**config.mk**
```make
export PLATFORM = ihp-sg13g2
export DESIGN_NAME = sr_deser_rx_flat
export DESIGN_NICKNAME = d
export VERILOG_FILES = /design/src/rtl/sr_deser_rx_pkg.sv /design/src/rtl/sr_deser_rx_if.sv /design/src/rtl/sr_deser_rx_sipo.sv /design/src/rtl/sr_deser_rx.sv /design/src/flat_wrapper.sv
export SDC_FILE = /design/constraint.sdc
export NUM_CORES = 1
export LEC_CHECK = 0
export ABC_AREA = 1
export BUFFER_PORTS_ARGS = -buffer_cell sg13g2_buf_4
export CORE_MARGIN = 17
export CORE_UTILIZATION = 25
export DETAILED_ROUTE_END_ITERATION = 8
export SETUP_SLACK_MARGIN = 0.1
export SLEW_MARGIN = 10
export SYNTH_ARGS = -nofsm -noshare
export SYNTH_HDL_FRONTEND = slang
export SYNTH_SLANG_ARGS = --single-unit
```
**constraint.sdc**
```tcl
create_clock -name in_clk -period 1.6 [get_ports in_clk]
set_input_delay 0.32 -clock in_clk [delete_from_list [all_inputs] [get_ports in_clk]]
set_output_delay 0.32 -clock in_clk [all_outputs]
set_load 0.005 [all_outputs]
```
**src/rtl/sr_deser_rx_pkg.sv**
```systemverilog
// Shared definitions for the framed serial receiver: state encoding and
// direction codes.
package sr_deser_rx_pkg;
  localparam logic [1:0] ST_IDLE = 2'd0;
  localparam logic [1:0] ST_DATA = 2'd1;
  localparam logic [1:0] ST_STOP = 2'd2;

  localparam logic DIR_LSB = 1'b0;
  localparam logic DIR_MSB = 1'b1;

  typedef enum logic [1:0] {
    S_IDLE = ST_IDLE,
    S_DATA = ST_DATA,
    S_STOP = ST_STOP
  } state_t;
endpackage

```
**src/rtl/sr_deser_rx_if.sv**
```systemverilog
// Line-side inputs and parallel-side outputs of the receiver.
// The master drives the serial line; the slave is the receiver.
interface sr_deser_rx_if #(parameter int WIDTH = 4);
  logic             in_en;
  logic             in_sd;
  logic             in_dir;
  logic [WIDTH-1:0] o_data;
  logic             o_valid;
  logic             o_ferr;
  logic             o_busy;

  modport master (output in_en, in_sd, in_dir,
                  input  o_data, o_valid, o_ferr, o_busy);
  modport slave  (input  in_en, in_sd, in_dir,
                  output o_data, o_valid, o_ferr, o_busy);
endinterface

```
**src/rtl/sr_deser_rx_sipo.sv**
```systemverilog
// Direction-selectable serial-in parallel-out shift register.
// LSB-first shifts toward bit 0, so the first bit received ends up in q[0].
module sipo_shreg
  import sr_deser_rx_pkg::*;
#(
  parameter int WIDTH = 4
) (
  input  logic             in_clk,
  input  logic             in_rst,
  input  logic             en,
  input  logic             dir,
  input  logic             sd,
  output logic [WIDTH-1:0] q
);
  always_ff @(posedge in_clk) begin
    if (in_rst)
      q <= '0;
    else if (en) begin
      if (dir == DIR_MSB)
        q <= {q[WIDTH-2:0], sd};
      else
        q <= {sd, q[WIDTH-1:1]};
    end
  end
endmodule

```
**src/rtl/sr_deser_rx.sv**
```systemverilog
// Framed serial receiver: start bit, WIDTH data bits, stop bit; emits a
// one-cycle valid or framing-error pulse after the stop bit is sampled.
module sr_deser_rx
  import sr_deser_rx_pkg::*;
#(
  parameter int WIDTH = 4
) (
  input logic           in_clk,
  input logic           in_rst,
  sr_deser_rx_if.slave  bus
);
  localparam int CW = $clog2(WIDTH);

  state_t          state;
  logic [CW-1:0]   cnt;
  logic            dir_q;
  logic [WIDTH-1:0] shreg;
  logic            shift_en;

  assign shift_en = bus.in_en && (state == S_DATA);

  sipo_shreg #(.WIDTH(WIDTH)) u_shreg (
    .in_clk (in_clk),
    .in_rst (in_rst),
    .en     (shift_en),
    .dir    (dir_q),
    .sd     (bus.in_sd),
    .q      (shreg)
  );

  always_ff @(posedge in_clk) begin
    if (in_rst) begin
      state       <= S_IDLE;
      cnt         <= '0;
      dir_q       <= DIR_LSB;
      bus.o_data  <= '0;
      bus.o_valid <= 1'b0;
      bus.o_ferr  <= 1'b0;
      bus.o_busy  <= 1'b0;
    end else begin
      bus.o_valid <= 1'b0;
      bus.o_ferr  <= 1'b0;
      if (bus.in_en) begin
        case (state)
          S_IDLE: if (!bus.in_sd) begin
            state      <= S_DATA;
            cnt        <= '0;
            dir_q      <= bus.in_dir;
            bus.o_busy <= 1'b1;
          end
          S_DATA: begin
            // hold the counter at the last bit so it never wraps
            if (cnt == CW'(WIDTH-1))
              state <= S_STOP;
            else
              cnt <= cnt + 1'b1;
          end
          S_STOP: begin
            if (bus.in_sd) begin
              bus.o_data  <= shreg;
              bus.o_valid <= 1'b1;
            end else begin
              bus.o_ferr  <= 1'b1;
            end
            state      <= S_IDLE;
            bus.o_busy <= 1'b0;
          end
          default: begin
            state      <= S_IDLE;
            bus.o_busy <= 1'b0;
          end
        endcase
      end
    end
  end
endmodule

```
**src/flat_wrapper.sv**
```systemverilog
// flat-port wrapper written by rule: the top's interface ports become plain ports
module sr_deser_rx_flat import sr_deser_rx_pkg::*;
#(
  parameter int WIDTH = 4
)
  (in_clk, in_rst, bus_in_en, bus_in_sd, bus_in_dir, bus_o_data, bus_o_valid, bus_o_ferr, bus_o_busy);
  sr_deser_rx_if #(.WIDTH(WIDTH)) bus_i ();
  input logic in_clk;
  input logic in_rst;
  input wire logic [$bits(bus_i.in_en)-1:0] bus_in_en;
  input wire logic [$bits(bus_i.in_sd)-1:0] bus_in_sd;
  input wire logic [$bits(bus_i.in_dir)-1:0] bus_in_dir;
  output wire logic [$bits(bus_i.o_data)-1:0] bus_o_data;
  output wire logic [$bits(bus_i.o_valid)-1:0] bus_o_valid;
  output wire logic [$bits(bus_i.o_ferr)-1:0] bus_o_ferr;
  output wire logic [$bits(bus_i.o_busy)-1:0] bus_o_busy;
  assign bus_i.in_en = bus_in_en;
  assign bus_i.in_sd = bus_in_sd;
  assign bus_i.in_dir = bus_in_dir;
  assign bus_o_data = bus_i.o_data;
  assign bus_o_valid = bus_i.o_valid;
  assign bus_o_ferr = bus_i.o_ferr;
  assign bus_o_busy = bus_i.o_busy;
  sr_deser_rx #(.WIDTH(WIDTH)) u_core (.in_clk(in_clk), .in_rst(in_rst), .bus(bus_i));
endmodule
```
# After elaboration in Yosys (flattened, before gate mapping)
# Index checks and enable logic that the tools add are counted.
[totals] inputBits=5 ff_bits=16
[classes] n_reduce_logical=9 add_sub_neg=1 n_bitwise=4 muxes=11 eq_ne=6
[ops] op="$reduce_and 3->1" n=4
[ops] op="$mux 2" n=4
[ops] op="$pmux 2 s2" n=2
[ops] op="$ne 2x2->1 const B" n=3
[ops] op="$eq 2x2->1 const B" n=2
[ops] op="$mux 4" n=1
[ops] op="$not 1->1" n=4
[ops] op="$reduce_and 4->1" n=1
[ops] op="$mux 1" n=3
[ops] op="$reduce_or 3->1" n=1
[ops] op="$add 2x1->2 const B" n=1
[ops] op="$eq 2x1->1 const B" n=1
[ops] op="$logic_not 2->1" n=1
[ops] op="$pmux 1 s2" n=1
[ops] op="$reduce_bool 2->1" n=1
[ops] op="$logic_and 1x1->1" n=1

# Logic depth before layout (Yosys ltp)
# Gate-level depths: netlist of the first run.
[logic_depth] word_depth=3 mapped_depth=5 ltp_nobuf=5

# Cells and area by module
# From an unflattened synthesis of the first run, not the netlist that was laid out.
[unflattened] cells_unflattened=99 hier_area_um2=1518.6
[modules_own_cells] module="sr_deser_rx" cells_per_inst=64 seq_area_each_um2=587.9 instances=1 area_each_um2=1055.9
[modules_own_cells] module="sipo_shreg" cells_per_inst=35 seq_area_each_um2=196.0 instances=1 area_each_um2=462.7

# Worst setup path before layout of the first run
# No wires, ideal clock.
[synth_timing] path_kind="input-to-reg" start="input bus_in_en" end="register u_core.bus.o_data[0] (netlist name)" t_arrival_ps=715 t_required_ps=1477 n_path_buf=0 setup_ps=123 slack_ps=762 cell_stages=4 path_cell_list="nand3_1 -> nor2_2 -> o21ai_1 -> a21oi_1"
[synth_via] elab_chain_cells=1
[synth_lines] item="from (decl)" line_no="flat_wrapper.sv:10" text="input wire logic [$bits(bus_i.in_en)-1:0] bus_in_en;"
[synth_lines] item="$reduce_and 3->1 (no line)"
# No other way between the ends.
# A chain may end at the register's enable or synchronous reset.

# Worst setup path after layout of the first run
[layout_timing] start="register u_core.state[1]" end="register u_core.u_shreg.q[1]"
[layout_via] elab_chain_cells=2
[layout_lines] item="from (decl)" line_no="sr_deser_rx.sv:14" text="state_t state;"
[layout_lines] item="from (signal assigned)" line_no="sr_deser_rx.sv:33" text="state <= S_IDLE;"
[layout_lines] item="from (signal assigned)" line_no="sr_deser_rx.sv:46" text="state <= S_DATA;"
[layout_lines] item="from (signal assigned)" line_no="sr_deser_rx.sv:54" text="state <= S_STOP;"
[layout_lines] item="$eq 2x1->1" line_no="sr_deser_rx.sv:20" text="assign shift_en = bus.in_en && (state == S_DATA);"
[layout_lines] item="$logic_and 1x1->1" line_no="sr_deser_rx.sv:20"
[layout_lines] item="to (signal assigned)" line_no="sr_deser_rx_sipo.sv:20" text="q <= {q[WIDTH-2:0], sd};"
[layout_lines] item="to (signal assigned)" line_no="sr_deser_rx_sipo.sv:22" text="q <= {sd, q[WIDTH-1:1]};"
[layout_lines] item="to (decl)" line_no="sr_deser_rx_sipo.sv:13" text="output logic [WIDTH-1:0] q"
# No other way between the ends.

==> qor.txt, run 1 <==
Peak VDD IR: 2.04 mV
Clk_skew: 0.00189 ns
Hold WS: 0.282 ns
CTS tree: done
Max Cap Viol: 0
WL final: 2100 um
# IOs: 12
Worst-path cell chain: inv_1, nand3_1, buf_1, o21ai_1, a21oi_1
Vias after detailed routing: 623
FILL cells: 327
Final setup TNS: 0 ns
Vias in the first global route: 679
Nets: 123
Largest cells by area after synthesis: dfrbpq_1, a21oi_1, o21ai_1
Highest cell delay on the worst timing path: 0.20 ns
Status: finished, final reports clean
Most area-hungry cell type in the Yosys netlist: dfrbpq_1
Layout area overhead: 25.1%
Hold buffer count at CTS: 0
Global-route wire length before repair: 3680 um
P_sw: 121 uW
CP Class: register to register
Critical Path End Type: register
N_taps: 0
IO Port Bufs: 11
Ant. Diodes: 0
Final min period: 0.942 ns
Sequential Power Share: 0.694
Ys flop type: dfrbpq_1
CP arrival: 1.01 ns
Root buffer cell: buf_4
Fin crit share: 0.589
Slew @ Worst Pin: 0.181 ns
Post_cts resized: 0
Yosys top cell area share: 0.584
Post-layout util: 0.338
CTS Buffer Depth: 2
Slowest stage cell, crit path: dfrbpq_1
1st-iter DRT viols: 29
Reg2Reg Depth: 5
H-tree levels: 2
GRT Util Overall: 0.0300
Pins Over Slew Limit: 0
CP startpoint kind: register
Multi-input gate area: 459 sq um
Die Area: 11,500 sq um
Initial Utilization: 0.270
Fmax: 1060 MHz
Comb pwr share: 0.053
Final ANT Viol Nets: 0
Unique cell type count in the Yosys netlist: 15
Power Dens Cells: 480 nW/um^2
Clock Latency Late Sink: 0.18 ns
Gr ovfl total: 0
Mapped cell area: 1340 sq um
Count leader, synth: dfrbpq_1
Sequential Area: 784 sq um
Row count: 18
RSZ-0062 raised after global routing: false
Place WS: 0.553 ns
Synthesis-stage register bit count: 16
Hold WC Path Type: primary input to register
Die height: 107 um
Internal power: 685 uW
P_leak: 0.212 uW
Antenna violations before repair: 0
Seq/Total Area, Yosys: 0.584
Post-DP HPWL: 1650 um
Worst Hold Path Cells: 2
CTS Buf Count: 5
Final setup fails: 0
Fin. Hold Viols: 0
Slew headroom: 0.928
Die width: 107 um
Core area: 4960 sq um
TritonCTS Sinks: 16
# DRC: 0
Critical path peak fanout: 6
Vias per cell: 5.37
Avg WL per Cell: 18.1 um
Yosys warning count: 1
First-pass detailed-route iteration total: 4
Switching power share of the total: 0.150
PnR Total Power: 807 uW
Clock Power Share: 0.253
Setup bufs post-CTS: 0
Pin count of the biggest net entering global routing: 9
Fraction of layout cells with a size suffix above 1: 0.155
Synthesized instance count: 85
Max-fanout violation count: 0
Clk pin slew, worst setup/hold paths: 0.04 ns
Avg Inst Size Synth: 15.8 sq um
Critical Path RT: 1.66 ns
PnR worst setup slack: 0.658 ns
Commonest cells in the netlist: dfrbpq_1, a21oi_1, o21ai_1, inv_1, nand2_1
Global placement routability congestion: 0.436
-- sequential cells by signal, indices dropped and copies added, names as in the netlist --
register and flops:
u_core.bus.o_busy 1, u_core.bus.o_data 4, u_core.bus.o_ferr 1, u_core.bus.o_valid 1
u_core.cnt 2, u_core.dir_q 1, u_core.state 2, u_core.u_shreg.q 4
-- power groups by stage --
stage          Clock (uW)  Sequential [uW]  Combinational [uW]
2_1_floorplan           0              564                27.9
3_3_place_gp            0              565                40.9
3_5_place_dp            0              565                42.1
4_1_cts               210              560                42.4
5_1_grt               226              560                50.0
6_report              204              560                43.0
-- worst paths after layout --
| kind | end | slack (ns) | startpoint |
|---|---|---|---|
| setup reg to reg | u_core.u_shreg.q[1] | 0.66 | u_core.state[1] |
| hold reg to reg | u_core.cnt[1] | 0.30 | u_core.cnt[1] |
| hold / removal | u_core.state[0] | 0.28 | in_rst |
| setup / recovery | u_core.u_shreg.q[1] | 0.66 | u_core.state[1] |
-- worst max-delay path, delay by kind of cell (launching register included) --
kind / cells / cell delay (ns)
compound gates: 2 / 0.21
flops: 1 / 0.20
simple gates: 1 / 0.16
buf+inv: 2 / 0.25
-- cells in the final DEF, fill, tap and decap left out, types with 3 or more instances in the layout --
master	count
nand2_1	11
tiehi	16
buf_1	3
dfrbpq_1	16
nor3_1	3
buf_4	16
o21ai_1	14
nand3_1	5
a21oi_1	14
inv_1	11
-- cells by family after synthesis --
family,Yosys count,synth area share
AO/OA/AOI/OAI,28,0.189
AND/OR/NAND/NOR,25,0.153
flip-flops,16,0.584
buffers and inverters,15,0.0689
other,1,0.00541
-- cell type report --
type / count / area share
inverter: 12 / 0.0400
sequential: 16 / 0.467
tie: 16 / 0.0691
timing repair buffer: 14 / 0.108
clock buffer: 5 / 0.0432
multi-input combinational: 53 / 0.273
-- through the flow --
| step | cells | area [sq um] |
|---|---|---|
| 6_report | 116 | 1680 |
| 3_5_place_dp | 111 | 1610 |
| 4_1_cts | 116 | 1680 |
| 3_3_place_gp | 111 | 1610 |
| 2_1_floorplan | 100 | 1450 |
| 5_1_grt | 116 | 1680 |
-- metal layers --
layer,wire (um),share of wire,GRT usage,vias up
Metal2,1170,0.56,0.0775,270
Metal4,29,0.014,0,0
Metal5,0,0,0,-
Metal3,896,0.43,0.0464,10
Metal1,-,-,-,343
Power figures use the tool's default switching activity.
==> inputs of run 2 (changes only) <==
- clock period: 1.6 -> 0.83 ns (I/O delays scaled with it)
==> run 2 against run 1 <==
  * Clock skew about the same
  * Critical endpoint is now u_core.bus.o_data[3]
  * Highest routed layer unchanged
  * Hold slack got worse by 0.14 ns
  * Global-route usage is 0.40 points higher
  * Total power is 95% higher
  * Sequential power grew 93%
  * Critical path type unchanged
  * Non-clock buffer count increased by 15
==> qor.txt, run 2 (same netlist as run 1, synthesis figures left out) <==
Status: finished, final reports clean
Hold WC Path Type: primary input to register
Filler-free cell count of the finished design: 131 (+13%)
Critical path peak fanout: 8 (+2)
Die width: 107 um (unchanged)
Worst-path cell chain: inv_2, nand3_1, nor2_2, o21ai_1, a21oi_1
Fraction of layout cells with a size suffix above 1: 0.275 (+0.120)
Highest cell delay on the worst timing path: 0.20 ns (about the same)
# DRC: 0 (unchanged)
Antenna violations before repair: 0 (unchanged)
Post-DP HPWL: 1700 um (+2.8%)
Layout area overhead: 38.1%
Clk_skew: 0.00181 ns (-0.0000812 ns)
IO Port Bufs: 11 (unchanged)
Die height: 107 um (unchanged)
Clock Latency Late Sink: 0.18 ns (about the same)
R2R Path Start: u_core.state[0]
Most frequent cells in the layout: buf_4, tiehi, o21ai_1, dfrbpq_1
Hold Startpoint: in_rst
Vias after detailed routing: 686 (+10%)
Ant. Diodes: 0 (unchanged)
CTS tree: done
1st-iter DRT viols: 65 (+120%)
Fmax: 1250 MHz (+18%)
N_taps: 0 (unchanged)
Pin count of the biggest net entering global routing: 9 (unchanged)
Area after DPL: 1640 sq um (+2.1%)
Post-layout util: 0.374 (+0.0351)
CTS Buf Count: 5 (unchanged)
TritonCTS Sinks: 16 (unchanged)
Worst Hold End: u_core.bus.o_busy
Peak VDD IR: 3.65 mV (+79%)
Root buffer cell: buf_4
Avg WL per Cell: 18.5 um (+2.2%)
Final ANT Viol Nets: 0 (unchanged)
Die Area: 11,500 sq um (unchanged)
Row count: 18 (unchanged)
CTS Buffer Depth: 2 (unchanged)
Slew headroom: 0.939 (+0.0112)
Final min period: 0.797 ns (-0.145 ns)
Global placement routability congestion: 0.436 (unchanged)
CP Class: register to register
Slew @ Worst Pin: 0.153 ns (-0.0282 ns)
Final setup fails: 0 (unchanged)
Max Cap Viol: 0 (unchanged)
Hold buffer count at CTS: 0 (unchanged)
Vias in the first global route: 686 (+1.0%)
CP arrival: 0.86 ns (-0.15 ns)
GRT Util Overall: 0.0340 (+0.00397)
# IOs: 12 (unchanged)
Global-route wire length before repair: 4010 um (+9.0%)
CP delay by family, top: simple AND/OR/NAND/NOR gates
FF-to-FF End: u_core.bus.o_data[3]
Power Dens Cells: 850 nW/um^2 (+77%)
Inst Count DP: 115 (+3.6%)
Gr ovfl total: 0 (unchanged)
Slowest stage cell, crit path: dfrbpq_2
Max-fanout violation count: 0 (unchanged)
Critical Path RT: 0.89 ns (-0.77 ns)
Initial Utilization: 0.270 (unchanged)
RSZ-0062 raised after global routing: true
Design area: 1850 sq um (+10%)
Worst Hold Path Cells: 2 (unchanged)
Commonest non-fill, non-tap cell in the layout: buf_4
WL final: 2420 um (+15%)
Reg2Reg Depth: 5 (unchanged)
Worst Path Buf+Inv: 1 (-1)
R2r setup slk: 0.03 ns (-0.62 ns)
Fin crit share: 0.960 (+0.371)
Pins Over Slew Limit: 0 (unchanged)
PnR Total Power: 1580 uW (+95%)
First-pass detailed-route iteration total: 4 (unchanged)
Clk pin slew, worst setup/hold paths: 0.03 ns (about the same)
Fin. Hold Viols: 0 (unchanged)
CP startpoint kind: register
Nets: 138 (+12%)
Largest regs: u_core.bus.o_data x4, u_core.u_shreg.q x4
Vias per cell: 5.24 (-2.5%)
Core area: 4960 sq um (unchanged)
P_leak: 0.202 uW (-4.9%)
Critical Path End Type: register
H-tree levels: 2 (unchanged)
## run 2: cell types whose count changed in the layout (fill, tap and decap cells not counted), moves of 2 or more
| cell | before | now |
|---|---|---|
| a21oi_1 | 14 | 10 |
| a21oi_2 | 0 | 4 |
| buf_1 | 3 | 11 |
| buf_2 | 0 | 6 |
| dfrbpq_1 | 16 | 14 |
| dfrbpq_2 | 0 | 2 |
| nor2b_1 | 2 | 0 |
| nor2b_2 | 0 | 2 |
## run 2: stage by stage
stage	setup slack (ns)	setup TNS [ns]	hold WS [ns]
2_1_floorplan	0.0944	0	0.219
3_3_place_gp	0.00723	0	0.284
3_5_place_dp	-0.00793	-0.0250	0.288
4_1_cts	0.0509	0	0.127
5_1_grt	-0.0505	-0.180	0.131
6_report	0.0330	0	0.144
## run 2: how the worst max path moves through the flow
stage,from,to,cells past startpoint
after detailed placement,bus_in_en,u_core.bus.o_data[1],5
after CTS,u_core.state[0],u_core.bus.o_data[0],5
after global placement,bus_in_en,u_core.bus.o_data[1],5
final,u_core.state[0],u_core.bus.o_data[3],5
after global routing,u_core.state[0],u_core.bus.o_data[0],5
after floorplan,u_core.state[0],u_core.bus.o_data[0],5
## run 2: where the power goes
part	internal, uW	switching [uW]	total, uW
Combinational	46.1	64.3	110
Sequential	1070	8.15	1080
Clock	220	166	386
## run 2: layout make-up
cell class	count	area [sq um]
Clock buffer	5	72.6
Sequential cell	16	787
Multi-Input combinational cell	53	503
Timing Repair Buffer	29	308
Inverter	12	67.1
Tie cell	16	116
Fill cell	328	3110
## run 2: metal layers
metal,track usage,wire length [um]
Metal5,0,0
Metal4,0,109
Metal3,0.0506,1010
Metal2,0.0903,1300
## run 2: timing repair
| action | 4_1_cts | 5_1_grt |
|---|---|---|
| pin swaps | 7 | 9 |
| gates resized for setup | 4 | 12 |
| setup endpoints to repair | 13 | 15 |
| setup buffers | 9 | 2 |
==> inputs of run 3 (changes only) <==
- clock period: 0.83 -> 0.8 ns (I/O delays scaled with it)
==> run 3 against run 2 <==
  * The run now ends with setup timing unresolved
  * Non-clock buffer count is 3 higher
  * Via count is 2.5% lower
  * Register-to-register slack worse by 0.05 ns
  * Combinational power is 13% higher
  * Global-route usage is 0.23 points lower
  * Sequential share of layout area is 1.6 points lower
  * Core utilization is 1.5 points higher
  * Die area stayed put
  * Total power is 4.4% higher
  * Count of clock-buffer cells in the layout stayed put
  * Final area is 3.9% higher
  * Worst setup slack worse by 0.051 ns
==> qor.txt, run 3 (same netlist as run 1, synthesis figures left out) <==
Power Dens Cells: 854 nW/um^2 (+0.43%)
CP arrival: 0.88 ns (+0.02 ns)
CTS Buffer Depth: 2 (unchanged)
Post-layout util: 0.388 (+0.0146)
R2R Path Start: u_core.state[0]
Clk pin slew, worst setup/hold paths: 0.04 ns (about the same)
Hold WC Path Type: primary input to register
Multi-input gate area: 537 sq um (+6.9%)
Core area: 4960 sq um (unchanged)
Die width: 107 um (unchanged)
H-tree levels: 2 (unchanged)
CTS Buf Count: 5 (unchanged)
N_taps: 0 (unchanged)
Fmax: 1220 MHz (-2.5%)
Nets: 141 (+2.2%)
Area after DPL: 1680 sq um (+2.4%)
Global placement routability congestion: 0.436 (unchanged)
Slew @ Worst Pin: 0.156 ns (+0.00291 ns)
Final ANT Viol Nets: 0 (unchanged)
CTS tree: done
Fraction of layout cells with a size suffix above 1: 0.336 (+0.0610)
RSZ-0062 raised after global routing: true
Most frequent cells in the layout: buf_4, tiehi, o21ai_1, dfrbpq_1, buf_1
FILL cells: 316 (-3.7%)
Global-route wire length before repair: 3850 um (-3.9%)
WL final: 2340 um (-3.4%)
Avg WL per Cell: 17.4 um (-5.6%)
Root buffer cell: buf_4
CP Class: register to register
Critical path peak fanout: 4 (-4)
Slew headroom: 0.938 (-0.00116)
P_leak: 0.201 uW (-0.45%)
Crit path launch: u_core.state[0]
Max-fanout violation count: 0 (unchanged)
Reg2Reg Depth: 5 (unchanged)
Final setup fails: 1 (+1)
Max Cap Viol: 0 (unchanged)
Largest regs: u_core.bus.o_data x4, u_core.u_shreg.q x4
Vias in the first global route: 652 (-5.0%)
R2r setup slk: -0.02 ns (-0.05 ns)
IO Port Bufs: 11 (unchanged)
Inst Count DP: 119 (+3.5%)
CP startpoint kind: register
Vias per cell: 4.99 (-4.7%)
Antenna violations before repair: 0 (unchanged)
Sequential Area: 787 sq um (unchanged)
Clk_skew: 0.00681 ns (+0.00499 ns)
Fin crit share: 1.02 (+0.0620)
PnR worst setup slack: -0.0178 ns (-0.0508 ns)
Critical Path End: u_core.dir_q
Row count: 18 (unchanged)
Fin. Hold Viols: 0 (unchanged)
Final min period: 0.818 ns (+0.0208 ns)
Failing checks: setup timing
Layout area overhead: 43.5%
Status: finished with violations
Gr ovfl total: 0 (unchanged)
1st-iter DRT viols: 48 (-26%)
Peak VDD IR: 7.80 mV (+110%)
Post-DP HPWL: 1740 um (+2.6%)
Commonest non-fill, non-tap cell in the layout: buf_4
First-pass detailed-route iteration total: 4 (unchanged)
Clock Latency Late Sink: 0.18 ns (about the same)
Critical Path RT: 0.86 ns (-0.03 ns)
# DRC: 0 (unchanged)
TritonCTS Sinks: 16 (unchanged)
Die height: 107 um (unchanged)
Initial Utilization: 0.270 (unchanged)
GRT Util Overall: 0.0317 (-0.00231)
Filler-free cell count of the finished design: 134 (+2.3%)
FF-to-FF End: u_core.dir_q
Place WS: -0.0386 ns (-0.0306 ns)
Design area: 1930 sq um (+3.9%)
# IOs: 12 (unchanged)
Die Area: 11,500 sq um (unchanged)
Critical Path End Type: register
Pins Over Slew Limit: 0 (unchanged)
Vias after detailed routing: 669 (-2.5%)
Ant. Diodes: 0 (unchanged)
Pin count of the biggest net entering global routing: 9 (unchanged)
[run 3: cell count changes in the layout (fill, tap and decap cells not counted)]
| cell | delta |
|---|---|
| nor2_1 | -1 |
| buf_4 | +2 |
| inv_1 | -1 |
| nor2_2 | +1 |
| nor3_1 | -2 |
| a21oi_1 | -3 |
| a21oi_2 | +3 |
| nor3_2 | +2 |
| buf_1 | +1 |
| inv_2 | +1 |
[run 3: where the power goes]
group | switching [uW] | internal, uW
combinational | 70.1 | 54.1
sequential | 7.96 | 1110
clock | 173 | 228
[run 3: worst max-delay path, cell delays in order, from the launching register on]
cell	delay, ns
dfrbpq_2	0.20
buf_2	0.08
nor2_2	0.08
nand3_1	0.14
o21ai_1	0.15
a21oi_2	0.05
[run 3: routing by layer]
metal | vias to the layer above | share of wire | GRT usage | wire length, um
Metal1 | 379 | - | - | -
Metal2 | 280 | 0.57 | 0.0839 | 1320
Metal3 | 10 | 0.42 | 0.0474 | 975
Metal4 | 0 | 0.015 | 0 | 36
Metal5 | - | 0 | 0 | 0
[run 3: per-stage QoR]
step | TNS (ns) | hold WS, ns | total power, uW
after floorplan | 0 | 0.213 | 1180
after detailed placement | -0.153 | 0.290 | 1230
after CTS | 0 | 0.125 | 1640
after global routing | -0.408 | 0.119 | 1710
after global placement | -0.0253 | 0.284 | 1220
final | -0.0178 | 0.127 | 1640
[run 3: worst min-delay path by stage]
stage | slack [ns] | startpoint | endpoint | cells after the start
floorplan | 0.21 | in_rst | u_core.bus.o_busy | 1
global placement | 0.28 | u_core.cnt[1] | u_core.cnt[1] | 2
detailed placement | 0.29 | u_core.cnt[1] | u_core.cnt[1] | 2
CTS | 0.12 | in_rst | u_core.state[0] | 2
global route | 0.12 | bus_in_sd | u_core.bus.o_ferr | 2
finish | 0.13 | bus_in_sd | u_core.bus.o_ferr | 2
[run 3: repair_timing]
action | CTS | global route
endpoints found under the setup margin | 14 | 16
gates resized for setup | 6 | 19
setup buffers | 4 | 6
endpoints found under the hold margin | 0 | 0
pin swaps | 7 | 10
hold buffers | 0 | 0
[run 3: area by class of cell]
type,instances,area share
Sequential cell,16,0.409
Timing Repair Buffer,32,0.179
Clock buffer,5,0.0377
Multi-Input combinational cell,53,0.279
Inverter,12,0.0358
Tie cell,16,0.0603
